$ cat src/rtl/dit_reorder.sv
// Ping-pong bit-reversal reorder buffer ahead of the DIT FFT core.
// Optional frame counter output out_frame is enabled by defining DIT_REORDER_FRAME_CNT_EN.
module dit_reorder #(
    parameter int N      = 8,
    parameter int LOG_N  = 3,
    parameter int X_WDTH = 16,
    parameter int MWIDTH = 1
) (
    input  logic                  clk,
    input  logic                  rst_n,
    input  logic [2*X_WDTH-1:0]   in_data,
    input  logic                  in_nd,
    input  logic [MWIDTH-1:0]     in_m,
    input  logic                  in_bypass,
    input  logic                  out_stall,
    output logic [2*X_WDTH-1:0]   out_data,
    output logic                  out_nd,
    output logic [MWIDTH-1:0]     out_m,
    output logic                  first,
    output logic                  error,
`ifdef DIT_REORDER_FRAME_CNT_EN
    output logic [15:0]           out_frame,
`endif
    output logic                  dbg_state
);

    // Strobe semantics: in_nd/out_nd mark a valid sample for one cycle; there is no
    // ready path upstream, so a frame that finds both banks full is dropped and flagged.
    localparam int DW = 2*X_WDTH + MWIDTH;

    typedef enum logic {S_IDLE, S_READ} state_t;

    logic [DW-1:0]       r_mem [0:2*N-1];
    logic [1:0]          r_byp;
    logic [1:0]          r_full;
    logic [LOG_N-1:0]    r_wr_cnt;
    logic [LOG_N-1:0]    r_rd_cnt;
    logic                r_wr_bank;
    logic                r_rd_bank;
    state_t              r_state;
    logic [2*X_WDTH-1:0] r_out_data;
    logic [MWIDTH-1:0]   r_out_m;
    logic                r_out_nd;
    logic                r_first;
    logic                r_error;

    logic                w_issue;
    logic                w_rd_last;
    logic                w_wr_full;
    logic                w_drop;
    logic                w_wr_en;
    logic                w_wr_last;
    logic [LOG_N-1:0]    w_rd_addr;
    logic [1:0]          w_full_nxt;

    function automatic logic [LOG_N-1:0] bitrev(input logic [LOG_N-1:0] k);
        logic [LOG_N-1:0] r;
        for (int i = 0; i < LOG_N; i++) begin
            r[LOG_N-1-i] = k[i];
        end
        return r;
    endfunction

    // The reader frees its bank before the writer's overflow check looks at it.
    assign w_issue   = r_full[r_rd_bank] && !out_stall;
    assign w_rd_last = w_issue && (r_rd_cnt == LOG_N'(N-1));
    assign w_wr_full = r_full[r_wr_bank] && !(w_rd_last && (r_rd_bank == r_wr_bank));
    assign w_drop    = in_nd && (r_wr_cnt == '0) && w_wr_full;
    assign w_wr_en   = in_nd && !w_drop;
    assign w_wr_last = w_wr_en && (r_wr_cnt == LOG_N'(N-1));
    assign w_rd_addr = r_byp[r_rd_bank] ? r_rd_cnt : bitrev(r_rd_cnt);

    always_comb begin
        w_full_nxt = r_full;
        if (w_rd_last) w_full_nxt[r_rd_bank] = 1'b0;
        if (w_wr_last) w_full_nxt[r_wr_bank] = 1'b1;
    end

    always_ff @(posedge clk) begin
        if (rst_n && w_wr_en) begin
            r_mem[{r_wr_bank, r_wr_cnt}] <= {in_m, in_data};
        end
    end

    always_ff @(posedge clk) begin
        if (!rst_n) begin
            r_byp      <= '0;
            r_full     <= '0;
            r_wr_cnt   <= '0;
            r_rd_cnt   <= '0;
            r_wr_bank  <= 1'b0;
            r_rd_bank  <= 1'b0;
            r_state    <= S_IDLE;
            r_out_data <= '0;
            r_out_m    <= '0;
            r_out_nd   <= 1'b0;
            r_first    <= 1'b0;
            r_error    <= 1'b0;
        end else begin
            r_full <= w_full_nxt;
            if (w_drop) r_error <= 1'b1;

            if (w_wr_en) begin
                if (r_wr_cnt == '0) r_byp[r_wr_bank] <= in_bypass;
                if (w_wr_last) begin
                    r_wr_cnt  <= '0;
                    r_wr_bank <= ~r_wr_bank;
                end else begin
                    r_wr_cnt  <= r_wr_cnt + 1'b1;
                end
            end

            case (r_state)
                S_IDLE: if (w_full_nxt[r_rd_bank]) r_state <= S_READ;
                S_READ: if (w_rd_last && !w_full_nxt[~r_rd_bank]) r_state <= S_IDLE;
                default: r_state <= S_IDLE;
            endcase

            if (w_issue) begin
                {r_out_m, r_out_data} <= r_mem[{r_rd_bank, w_rd_addr}];
                r_out_nd <= 1'b1;
                r_first  <= (r_rd_cnt == '0);
                if (w_rd_last) begin
                    r_rd_cnt  <= '0;
                    r_rd_bank <= ~r_rd_bank;
                end else begin
                    r_rd_cnt  <= r_rd_cnt + 1'b1;
                end
            end else begin
                r_out_nd <= 1'b0;
                r_first  <= 1'b0;
            end
        end
    end

`ifdef DIT_REORDER_FRAME_CNT_EN
    logic        r_last_out;
    logic [15:0] r_frame;

    // Counts a frame on the cycle after its final sample appears on the output.
    always_ff @(posedge clk) begin
        if (!rst_n) begin
            r_last_out <= 1'b0;
            r_frame    <= '0;
        end else begin
            r_last_out <= w_rd_last;
            if (r_out_nd && r_last_out) r_frame <= r_frame + 16'd1;
        end
    end

    assign out_frame = r_frame;
`endif

    assign out_data  = r_out_data;
    assign out_m     = r_out_m;
    assign out_nd    = r_out_nd;
    assign first     = r_first;
    assign error     = r_error;
    assign dbg_state = r_state;

endmodule
$ cat config.mk
export PLATFORM = ihp-sg13g2
export DESIGN_NAME = dit_reorder
export DESIGN_NICKNAME = d
export VERILOG_FILES = /design/src/rtl/dit_reorder.sv
export SDC_FILE = /design/constraint.sdc
export NUM_CORES = 1
export LEC_CHECK = 0
export ABC_AREA = 1
export BUFFER_PORTS_ARGS = -buffer_cell sg13g2_buf_2
export CAP_MARGIN = 20
export CORE_MARGIN = 20
export CORE_UTILIZATION = 30
export DETAILED_ROUTE_END_ITERATION = 10
export PLACE_DENSITY = 0.46
export SETUP_SLACK_MARGIN = 0.1
export SLEW_MARGIN = 20
export SYNTH_ARGS = -nofsm -noshare
export SYNTH_HDL_FRONTEND = slang
export SYNTH_SLANG_ARGS = --single-unit
$ cat constraint.sdc
create_clock -name clk -period 2.7 [get_ports clk]
set_clock_uncertainty 0.15 [all_clocks]
set_input_delay 0.135 -clock clk [delete_from_list [all_inputs] [get_ports clk]]
set_output_delay 0.135 -clock clk [all_outputs]
set_load 0.02 [all_outputs]
==> out/results.txt, run 1 <==
status: complete, but fails checks
failing checks: fanout limit
Tap Count: 0
Layout Nets: 4503
R2R setup slack: 380 ps
Tot Pwr: 22.37 mW
Seq/Total Area, Yosys: 52.36%
WP data required: 2770 ps
synth warn: 1
clock period minus worst slack: 2317 ps
clk buf depth: 3
DR WL Metal3: 71.69 mm
# port buffers: 74
Fin. Hold Viols: 0
detailed router's first-iteration violation count: 910
Rows: 111
Vias/cell: 5.471
die area: 215500 sq um
area leader, netlist: dfrbpq_1
Reg2Reg Depth: 15
Gate Count Post-Synth: 3541
Cell Area, Synth: 53990 sq um
critical path arrival: 2390 ps
Congestion Overflow GR: 0
root buffer cell: buf_16
#FFs+latches synth: 577
reg2reg end: out_data[31]
via count: 24.47k
Antenna diodes: 0
Routed WL: 136.5 mm
Period Utilization, post-route: 85.83%
IO Count: 75
leakage: 7374 nW
Detailed Routing Iterations Pass 1: 4
cts bufs inserted: 90
wl on Metal2: 63.37 mm
Clk pin slew, worst setup/hold paths: 30 ps
Worst Tran Pin Value: 732.0 ps
Skew-Pair Late Insertion Delay: 350 ps
placer congestion estimate: 0.4672
core area: 177800 sq um
RSZ-0062 raised after global routing: no
count leader, synth: nand2_1
Crit. End Element: flop
initial antenna violation count: 6
hpwl dp: 105.2 mm
routed length on Metal4: 1.398 mm
Max FO, Critical Path: 8
setup tns final: 0 ps
Area Overhead vs Synth: 18.12%
crit path launch type: flop
worst rel slew slack: 70.81%
vias in the first global route: 25.95k
power density over cell area: 350.7 nW/um^2
Final Max Slew Viols: 0
fin util: 35.86%
Hold Path Sink: r_mem[14][28]
total track usage: 8.126%
Worst Hold Launch: r_mem[14][28]
fill count: 11.69k
Initial Utilization: 30.36%
min-delay worst type: reg -> reg
pins over their fanout limit: 1
# setup viols final: 0
share of layout cells above drive strength 1: 5.881%
largest net degree at the start of global routing: 17
# DRC: 0
top cell type's share of synthesized area: 52.36%
Avg WL per Cell: 30.53 microns
Critical R2R Launch: r_rd_bank
syn_area_per_cell: 15.25 sq um
die width: 464.2 microns
synth unique cells: 24
Final ANT Viol Nets: 0
synth top area cells: dfrbpq_1 (52%), nand2_1 (12%), nand3_1 (11%)
CTS tree: done
dpl ws: 72.47 ps
final worst slack: 382.6 ps
global-route wire length before repair: 199.1 mm
Max Freq: 431.5 MHz
synth cell count leaders: nand2_1 (900), nand3_1 (662), dfrbpq_1 (577)
worst hold path cell count: 2
die height: 464.2 microns
clk sinks: 577
critical path class: reg -> reg
VDD IR-drop max: 8.371 mV
max-cap viol count: 0
CTS H-tree depth: 4
dominant synthesized flop cell: dfrbpq_1
==> power by group <==
part	switching, mW	internal, mW
combinational	1.02	0.699
clock	2.77	5.27
sequential	0.213	12.4
==> critical path, cell delays in order, from the launching register on <==
cell      delay, ps
dfrbpq_1        270
nand2_1         100
nand2_1         110
nand2_1          80
nand2_2         120
buf_2           190
buf_2           200
buf_1           180
buf_1           210
nand2_1          80
nand3_1          60
nand3_1         100
nand3_1          90
nand2_1         100
nor2_1          100
nor2_1           50
==> worst max-delay path by stage <==
stage,from,to,slack (ps),depth (start not counted)
after floorplan,r_rd_cnt[1],r_mem[10][24],1060,16
after global placement,r_rd_bank,out_data[31],100,16
after detailed placement,r_rd_bank,out_data[31],70,16
after CTS,r_rd_bank,out_data[31],190,16
after global routing,r_rd_bank,out_data[31],150,15
final,r_rd_bank,out_data[31],380,15
==> cell families after synthesis <==
logic type             share of synthesized area, %
other                                       0.01344
buffers and inverters                         8.408
AND/OR/NAND/NOR                               32.29
AO/OA/AOI/OAI                                 6.936
flip-flops                                    52.36
==> flip-flops by register name (all words and copies together), names as in the netlist, 2 cells and up <==
name and count:
r_mem 528, r_byp 2, r_wr_cnt 3, r_rd_cnt 3, r_full 2, out_data 32
==> layout make-up <==
cell class / instances / area [sq um] / area share [%]
sequential: 577 / 28270 / 44.32
tie: 577 / 4188 / 6.567
inverter: 114 / 631.4 / 0.9901
timing repair buffer: 577 / 5049 / 7.918
clock buffer: 98 / 4445 / 6.971
multi-input combinational: 2528 / 21190 / 33.22
clock inverter: 1 / 5.443 / 0.008535
==> metal layers <==
layer / share of wire [%] / global-route usage (%) / up-vias
Metal4: 1.0 / 0 / 12
Metal1: - / - / 13260
Metal3: 52 / 15.79 / 233
Metal5: 0.068 / 0 / -
Metal2: 46 / 16.70 / 10963
==> through the flow <==
step           hold WS [ps]  area, sq um  instances
6_report              130.8        63770       4472
5_1_grt               137.5        63770       4472
4_1_cts               134.0        63730       4470
3_5_place_dp          126.0        58670       4334
3_3_place_gp          122.9        58670       4334
2_1_floorplan         94.99        58170       4117
==> layout by cell type, fill, tap and decap left out, drive strengths merged <==
cell type    count
dfrbpq         577
nand4            5
nand3          662
nand2b         417
nor4             1
inv            115
a21oi           56
buf            638
a21o             1
nor3             5
nand2          913
a22oi            2
nor2b           13
tiehi          577
dlygate4sd3     37
nor2           100
o21ai          353
==> repair_timing <==
item / 4_1_cts / 5_1_grt
hold buffers: 37 / 0
endpoints found under the setup margin: 2 / 25
cloned: 0 / 0
gates resized for setup: 1 / 4
hold endpoints to repair: 382 / 0
setup buffers: 0 / 2
(Power assumes the default switching activity.)
==> run 2: changes to the inputs <==
--- a/config.mk
+++ b/config.mk
@@ -5,7 +5,6 @@
 export SDC_FILE = /design/constraint.sdc
 export NUM_CORES = 1
 export LEC_CHECK = 0
-export ABC_AREA = 1
 export BUFFER_PORTS_ARGS = -buffer_cell sg13g2_buf_2
 export CAP_MARGIN = 20
 export CORE_MARGIN = 20
==> run 2 against run 1 <==
The run still ends with fanout limit unresolved. Wire length shrank 10%. Register-to-register slack better by 20 ps. Clock-buffer cell count did not move. Critical path depth decreased by 6. Highest routed layer is now Metal4.
==> out/results.txt, run 2 <==
total track usage: 7.256% (was 8.126%)
share of layout cells above drive strength 1: 6.361% (was 5.881%)
CTS tree: done (unchanged)
critical path class: reg -> reg (unchanged)
Cell Area, Synth: 54610 sq um (was 53990 sq um)
top cell type's share of synthesized area: 51.77% (was 52.36%)
Crit. End Element: flop (unchanged)
clock period minus worst slack: 2301 ps (was 2317 ps)
Tap Count: 0 (unchanged)
critical path arrival: 2380 ps (was 2390 ps)
dominant synthesized flop cell: dfrbpq_1 (unchanged)
routed length on Metal4: 2.280 mm (was 1.398 mm)
syn_area_per_cell: 21.10 sq um (was 15.25 sq um)
global-route wire length before repair: 179.4 mm (was 199.1 mm)
synth warn: 1 (unchanged)
cts bufs inserted: 90 (unchanged)
Final ANT Viol Nets: 0 (unchanged)
pins over their fanout limit: 1 (unchanged)
post-route cell area: 63980 sq um (was 63770 sq um)
Setup Buffers After CTS: 0 (unchanged)
hpwl dp: 91.51 mm (was 105.2 mm)
Vias/cell: 6.115 (was 5.471)
clk buf depth: 3 (unchanged)
Skew-Pair Late Insertion Delay: 350 ps (about the same)
power density over cell area: 342.4 nW/um^2 (was 350.7 nW/um^2)
setup tns final: 0 ps (unchanged)
initial antenna violation count: 0 (was 6)
synth unique cells: 36 (was 24)
root buffer cell: buf_16 (unchanged)
# setup viols final: 0 (unchanged)
IO Count: 75 (unchanged)
Rows: 112 (was 111)
wl on Metal2: 62.27 mm (was 63.37 mm)
Layout Nets: 3458 (was 4503)
CTS H-tree depth: 4 (unchanged)
# port buffers: 74 (unchanged)
detailed router's first-iteration violation count: 866 (was 910)
Avg WL per Cell: 35.85 microns (was 30.53 microns)
Hold WS: 150.9 ps (was 130.8 ps)
worst rel slew slack: 71.45% (was 70.81%)
Initial Utilization: 30.26% (was 30.36%)
Placed Area: 58910 sq um (was 58670 sq um)
Seq/Total Area, Yosys: 51.77% (was 52.36%)
Final Max Slew Viols: 0 (unchanged)
leakage: 7641 nW (was 7374 nW)
Detailed Routing Iterations Pass 1: 4 (unchanged)
Fin. Hold Viols: 0 (unchanged)
Max FO, Critical Path: 8 (unchanged)
synth top area cells: dfrbpq_1 (52%), mux2_1 (24%), o21ai_1 (4.5%) (was dfrbpq_1 (52%), nand2_1 (12%), nand3_1 (11%))
Gate Count Post-Synth: 2588 (was 3541)
status: complete, but fails checks (unchanged)
synth cell count leaders: mux2_1 (728), dfrbpq_1 (577), o21ai_1 (269) (was nand2_1 (900), nand3_1 (662), dfrbpq_1 (577))
Worst Tran Pin Value: 715.9 ps (was 732.0 ps)
clk sinks: 577 (unchanged)
#FFs+latches synth: 577 (unchanged)
post_cts resized: 0 (was 1)
core area: 180500 sq um (was 177800 sq um)
Congestion Overflow GR: 0 (unchanged)
max reg flops: 528 (unchanged)
Antenna diodes: 0 (unchanged)
area leader, netlist: dfrbpq_1 (unchanged)
count leader, synth: mux2_1 (was nand2_1)
WP data required: 2780 ps (was 2770 ps)
DR WL Metal3: 58.31 mm (was 71.69 mm)
vias in the first global route: 22.36k (was 25.95k)
most frequent cells in the layout: mux2_1 (728), dfrbpq_1 (577), tiehi (577) (was nand2_1 (899), nand3_1 (662), dfrbpq_1 (577), tiehi (577), nand2b_1 (417))
commonest non-fill, non-tap cell in the layout: mux2_1 (was nand2_1)
min-delay worst type: reg -> reg (unchanged)
failing checks: fanout limit (unchanged)
die width: 466.6 microns (was 464.2 microns)
Routed WL: 122.9 mm (was 136.5 mm)
placer congestion estimate: 0.4740 (was 0.4672)
# DRC: 0 (unchanged)
largest net degree at the start of global routing: 17 (unchanged)
Top reg by flops: r_mem (unchanged)
max-cap viol count: 0 (unchanged)
via count: 20.96k (was 24.47k)
Area Overhead vs Synth: 17.17% (was 18.12%)
die height: 466.6 microns (was 464.2 microns)
Period Utilization, post-route: 85.23% (was 85.83%)
VDD IR-drop max: 16.19 mV (was 8.371 mV)
crit path launch type: flop (unchanged)
die area: 217800 sq um (was 215500 sq um)
Clk pin slew, worst setup/hold paths: 20 ps (was 30 ps)
Max Freq: 434.5 MHz (was 431.5 MHz)
RSZ-0062 raised after global routing: no (unchanged)
[run 2: kinds of logic after synthesis]
family	Yosys count	share of synthesized area, %
AOI/OAI and AO/OA	499	8.990
xor gates and xnor gates	6	0.1595
buffers and inverters	336	6.360
DFF	577	51.77
muxes	754	26.00
other	1	0.01329
and+or+nand+nor	415	6.709
[run 2: path summary, 6_finish.rpt]
kind | start | end | slack, ps | depth (start not counted)
worst min-delay path | r_mem[7][17] | r_mem[7][17] | 150 | 2
worst min register to register | r_mem[7][17] | r_mem[7][17] | 150 | 2
worst max register to register | r_rd_bank | out_data[28] | 400 | 9
worst max-delay path | r_rd_bank | out_data[28] | 400 | 9
[run 2: critical path, cell delays in order (launching register included)]
cell and delay (ps):
dfrbpq_1 280, mux2_1 320, mux2_1 260, buf_2 190, buf_2 160, buf_1 190
a221oi_1 120, o21ai_1 120, nand4_1 270, nor2b_1 140
[run 2: where the power goes]
part | internal [mW] | switching [mW] | total (mW)
clock network | 5.27 | 2.74 | 8.02
registers | 12.3 | 0.268 | 12.6
logic | 0.731 | 0.565 | 1.30
[run 2: per-layer routing]
layer	track usage (%)	vias to the layer above	part of all wire (%)
Metal1	-	10829	-
Metal2	16.66	9796	51
Metal3	12.62	330	47
Metal4	0.08963	0	1.9
Metal5	0	-	0
[run 2: repair_timing]
item,in CTS,in global routing
endpoints found under the hold margin,315,0
hold buffers,38,0
endpoints found under the setup margin,0,0
[run 2: cell type report]
type	count	area [sq um]
clock buffer	98	4445
clock inverter	1	5.443
fill	11276	116500
inverter	41	225.0
multi-input combinational	1674	22860
sequential	577	28270
tie	577	4188
timing repair buffer	459	3992
[run 2: per-stage QoR]
step | worst slack (ps) | power (mW) | instances | util (%)
CTS | 377.8 | 22.00 | 3427 | 35.46
global placement | 410.1 | 13.90 | 3290 | 32.65
global route | 221.4 | 22.49 | 3427 | 35.46
floorplan | 1146 | 13.62 | 3164 | -
detailed placement | 383.5 | 13.92 | 3290 | 32.65
finish | 398.7 | 21.91 | 3427 | 35.46
==> run 3: changes to the inputs <==
--- a/config.mk
+++ b/config.mk
@@ -10,7 +10,7 @@
 export CORE_MARGIN = 20
 export CORE_UTILIZATION = 30
 export DETAILED_ROUTE_END_ITERATION = 10
-export PLACE_DENSITY = 0.46
+export PLACE_DENSITY = 0.48
 export SETUP_SLACK_MARGIN = 0.1
 export SLEW_MARGIN = 20
 export SYNTH_ARGS = -nofsm -noshare
==> constraint.sdc (replaced) <==
create_clock -name clk -period 2.1 [get_ports clk]
set_clock_uncertainty 0.15 [all_clocks]
set_input_delay 0.105 -clock clk [delete_from_list [all_inputs] [get_ports clk]]
set_output_delay 0.105 -clock clk [all_outputs]
set_load 0.02 [all_outputs]
==> run 3 against run 2 <==
The run still ends with fanout limit unresolved. Die area unchanged. Sequential power up 29%. Clock power up 28%. Register-to-register slack worse by 180 ps. Sequential cell count unchanged. Combinational power up 30%. Sequential share of layout area down 0.56 points. Critical endpoint is now out_data[11]. Highest routed layer unchanged.
==> out/results.txt, run 3 (same netlist as run 2, synthesis figures left out) <==
Internal: 23.60 mW (was 18.32 mW)
max reg flops: 528 (unchanged)
Reg2Reg Depth: 9 (unchanged)
Metal4 layer usage reported by global route: 0.09535% (was 0.08963%)
worst path cell trace: mux2_2 > buf_8 > mux2_1 > buf_8 > buf_8 > mux2_1 > a221oi_1 > a21oi_1 > a21o_1 (was mux2_1 > mux2_1 > buf_2 > buf_2 > buf_1 > a221oi_1 > o21ai_1 > nand4_1 > nor2b_1)
Clk pin slew, worst setup/hold paths: 30 ps (was 20 ps)
CTS tree: done (unchanged)
GRT Metal3 Usage: 12.35% (was 12.62%)
total track usage: 7.060% (was 7.256%)
largest net degree at the start of global routing: 17 (unchanged)
Critical R2R Launch: r_rd_bank (unchanged)
Worst Tran Pin Value: 484.2 ps (was 715.9 ps)
Finished Layout Cells: 3486 (was 3427)
via count: 20.57k (was 20.96k)
Routed WL: 119.5 mm (was 122.9 mm)
core area: 180500 sq um (unchanged)
Reg power frac: 57.4% (was 57.5%)
detailed router's first-iteration violation count: 754 (was 866)
dpl cells: 3347 (was 3290)
VDD IR-drop max: 24.41 mV (was 16.19 mV)
global-route wire length before repair: 174.4 mm (was 179.4 mm)
Sw Share: 16.17% (was 16.32%)
Period Utilization, post-route: 89.47% (was 85.23%)
clock period minus worst slack: 1879 ps (was 2301 ps)
status: complete, but fails checks (unchanged)
min-delay worst type: reg -> reg (unchanged)
critical path class: reg -> reg (unchanged)
IO Count: 75 (unchanged)
critical path arrival: 1960 ps (was 2380 ps)
vias in the first global route: 22.13k (was 22.36k)
failing checks: fanout limit (unchanged)
most frequent cells in the layout: mux2_1 (727), dfrbpq_1 (577), tiehi (577) (was mux2_1 (728), dfrbpq_1 (577), tiehi (577))
Vias/cell: 5.900 (was 6.115)
Initial Utilization: 30.26% (unchanged)
Congestion Overflow GR: 0 (unchanged)
die area: 217800 sq um (unchanged)
power density over cell area: 434.5 nW/um^2 (was 342.4 nW/um^2)
fill count: 11.25k (was 11.28k)
initial antenna violation count: 0 (unchanged)
# setup viols final: 0 (unchanged)
Max Freq: 532.3 MHz (was 434.5 MHz)
RSZ-0062 raised after global routing: no (unchanged)
# port buffers: 74 (unchanged)
hpwl dp: 88.96 mm (was 91.51 mm)
pins over their fanout limit: 1 (unchanged)
GRT busiest layer: Metal2 (unchanged)
max-cap viol count: 0 (unchanged)
Tap Count: 0 (unchanged)
die width: 466.6 microns (unchanged)
cts bufs inserted: 90 (unchanged)
Worst Hold Launch: r_mem[7][17] (unchanged)
Comb power frac: 6.0% (was 5.9%)
CP max-delay cell: mux2_1 (unchanged)
Max FO, Critical Path: 8 (unchanged)
Tot Pwr: 28.16 mW (was 21.91 mW)
Layout Nets: 3516 (was 3458)
clk sinks: 577 (unchanged)
Hold WS: 149.9 ps (was 150.9 ps)
Avg WL per Cell: 34.28 microns (was 35.85 microns)
Detailed Routing Iterations Pass 1: 4 (unchanged)
final worst slack: 221.2 ps (was 398.7 ps)
crit-path most repeated cell: buf_8
Skew-Pair Late Insertion Delay: 340 ps (was 350 ps)
# DRC: 0 (unchanged)
R2R setup slack: 220 ps (was 400 ps)
worst rel slew slack: 80.69% (was 71.45%)
leakage: 7606 nW (was 7641 nW)
Clk pwr share: 36.6% (about the same)
worst hold path cell count: 2 (unchanged)
CTS H-tree depth: 4 (unchanged)
Final Max Slew Viols: 0 (unchanged)
placer congestion estimate: 0.4671 (was 0.4740)
dpl ws: -26.94 ps (was 383.5 ps)
Area Overhead vs Synth: 18.67% (was 17.17%)
WP data required: 2180 ps (was 2780 ps)
Fin. Hold Viols: 0 (unchanged)
reg2reg end: out_data[11] (was out_data[28])
share of layout cells above drive strength 1: 8.809% (was 6.361%)
Rows: 112 (unchanged)
Top reg by flops: r_mem (unchanged)
crit-path max cell delay: 250 ps (was 320 ps)
switching power: 4.553 mW (was 3.575 mW)
Final ANT Viol Nets: 0 (unchanged)
crit path launch type: flop (unchanged)
Crit. End Element: flop (unchanged)
root buffer cell: buf_16 (unchanged)
Metal2 Use GR: 16.11% (was 16.66%)
commonest non-fill, non-tap cell in the layout: mux2_1 (unchanged)
Hold Path Sink: r_mem[7][17] (unchanged)
clk buf depth: 3 (unchanged)
die height: 466.6 microns (unchanged)
run 3: layer usage:
layer	wire length (microns)	up-vias	share of wire (%)
Metal5	0	-	0
Metal1	-	10932	-
Metal4	1409	0	1.2
Metal3	56860	195	48
Metal2	61220	9440	51
run 3: power by group through the flow:
stage | Sequential, mW | Clock (mW) | Combinational [mW]
after floorplan | 16.2 | 0 | 1.35
after global placement | 16.3 | 0 | 1.62
after detailed placement | 16.3 | 0 | 1.62
after CTS | 16.2 | 10.4 | 1.68
after global routing | 16.2 | 10.8 | 1.86
final | 16.2 | 10.3 | 1.69
run 3: worst max-delay path by stage:
stage	to	slack (ps)	startpoint
2_1_floorplan	out_data[26]	550	r_rd_bank
3_3_place_gp	out_data[3]	160	r_rd_bank
3_5_place_dp	out_data[2]	-30	r_byp[0]
4_1_cts	out_data[2]	140	r_rd_bank
5_1_grt	out_data[22]	110	r_rd_cnt[1]
6_report	out_data[11]	220	r_rd_bank
run 3: metrics by stage:
step	setup TNS [ps]	area, sq um	util [%]
floorplan	0	58790	-
global placement	0	59660	33.06
detailed placement	-37.75	59670	33.07
CTS	0	64760	35.89
global route	0	64800	35.91
finish	0	64800	35.91
run 3: repair_timing:
item / in CTS / in global routing
hold buffers: 38 / 0
setup buffers: 0 / 1
setup endpoints to repair: 2 / 13
hold endpoints to repair: 327 / 0
resized for setup: 3 / 7
run 3: cell type report:
type | count | area (sq um) | area share, %
inverters | 41 | 225.0 | 0.3472
diodes | 1 | 5.443 | 0.008400
multi-input cells | 1674 | 22870 | 35.28
repair buffers | 517 | 4803 | 7.411
flip-flops and latches | 577 | 28270 | 43.62
clock inverters | 1 | 5.443 | 0.008400
clock buffers | 98 | 4445 | 6.860
tie cells | 577 | 4188 | 6.462
run 3: worst max-delay path: cells and delay by family, from the launching register on:
kind,cells,cell delay [ps]
flops,1,210
buf+inv,3,330
mux,3,630
compound gates,3,430
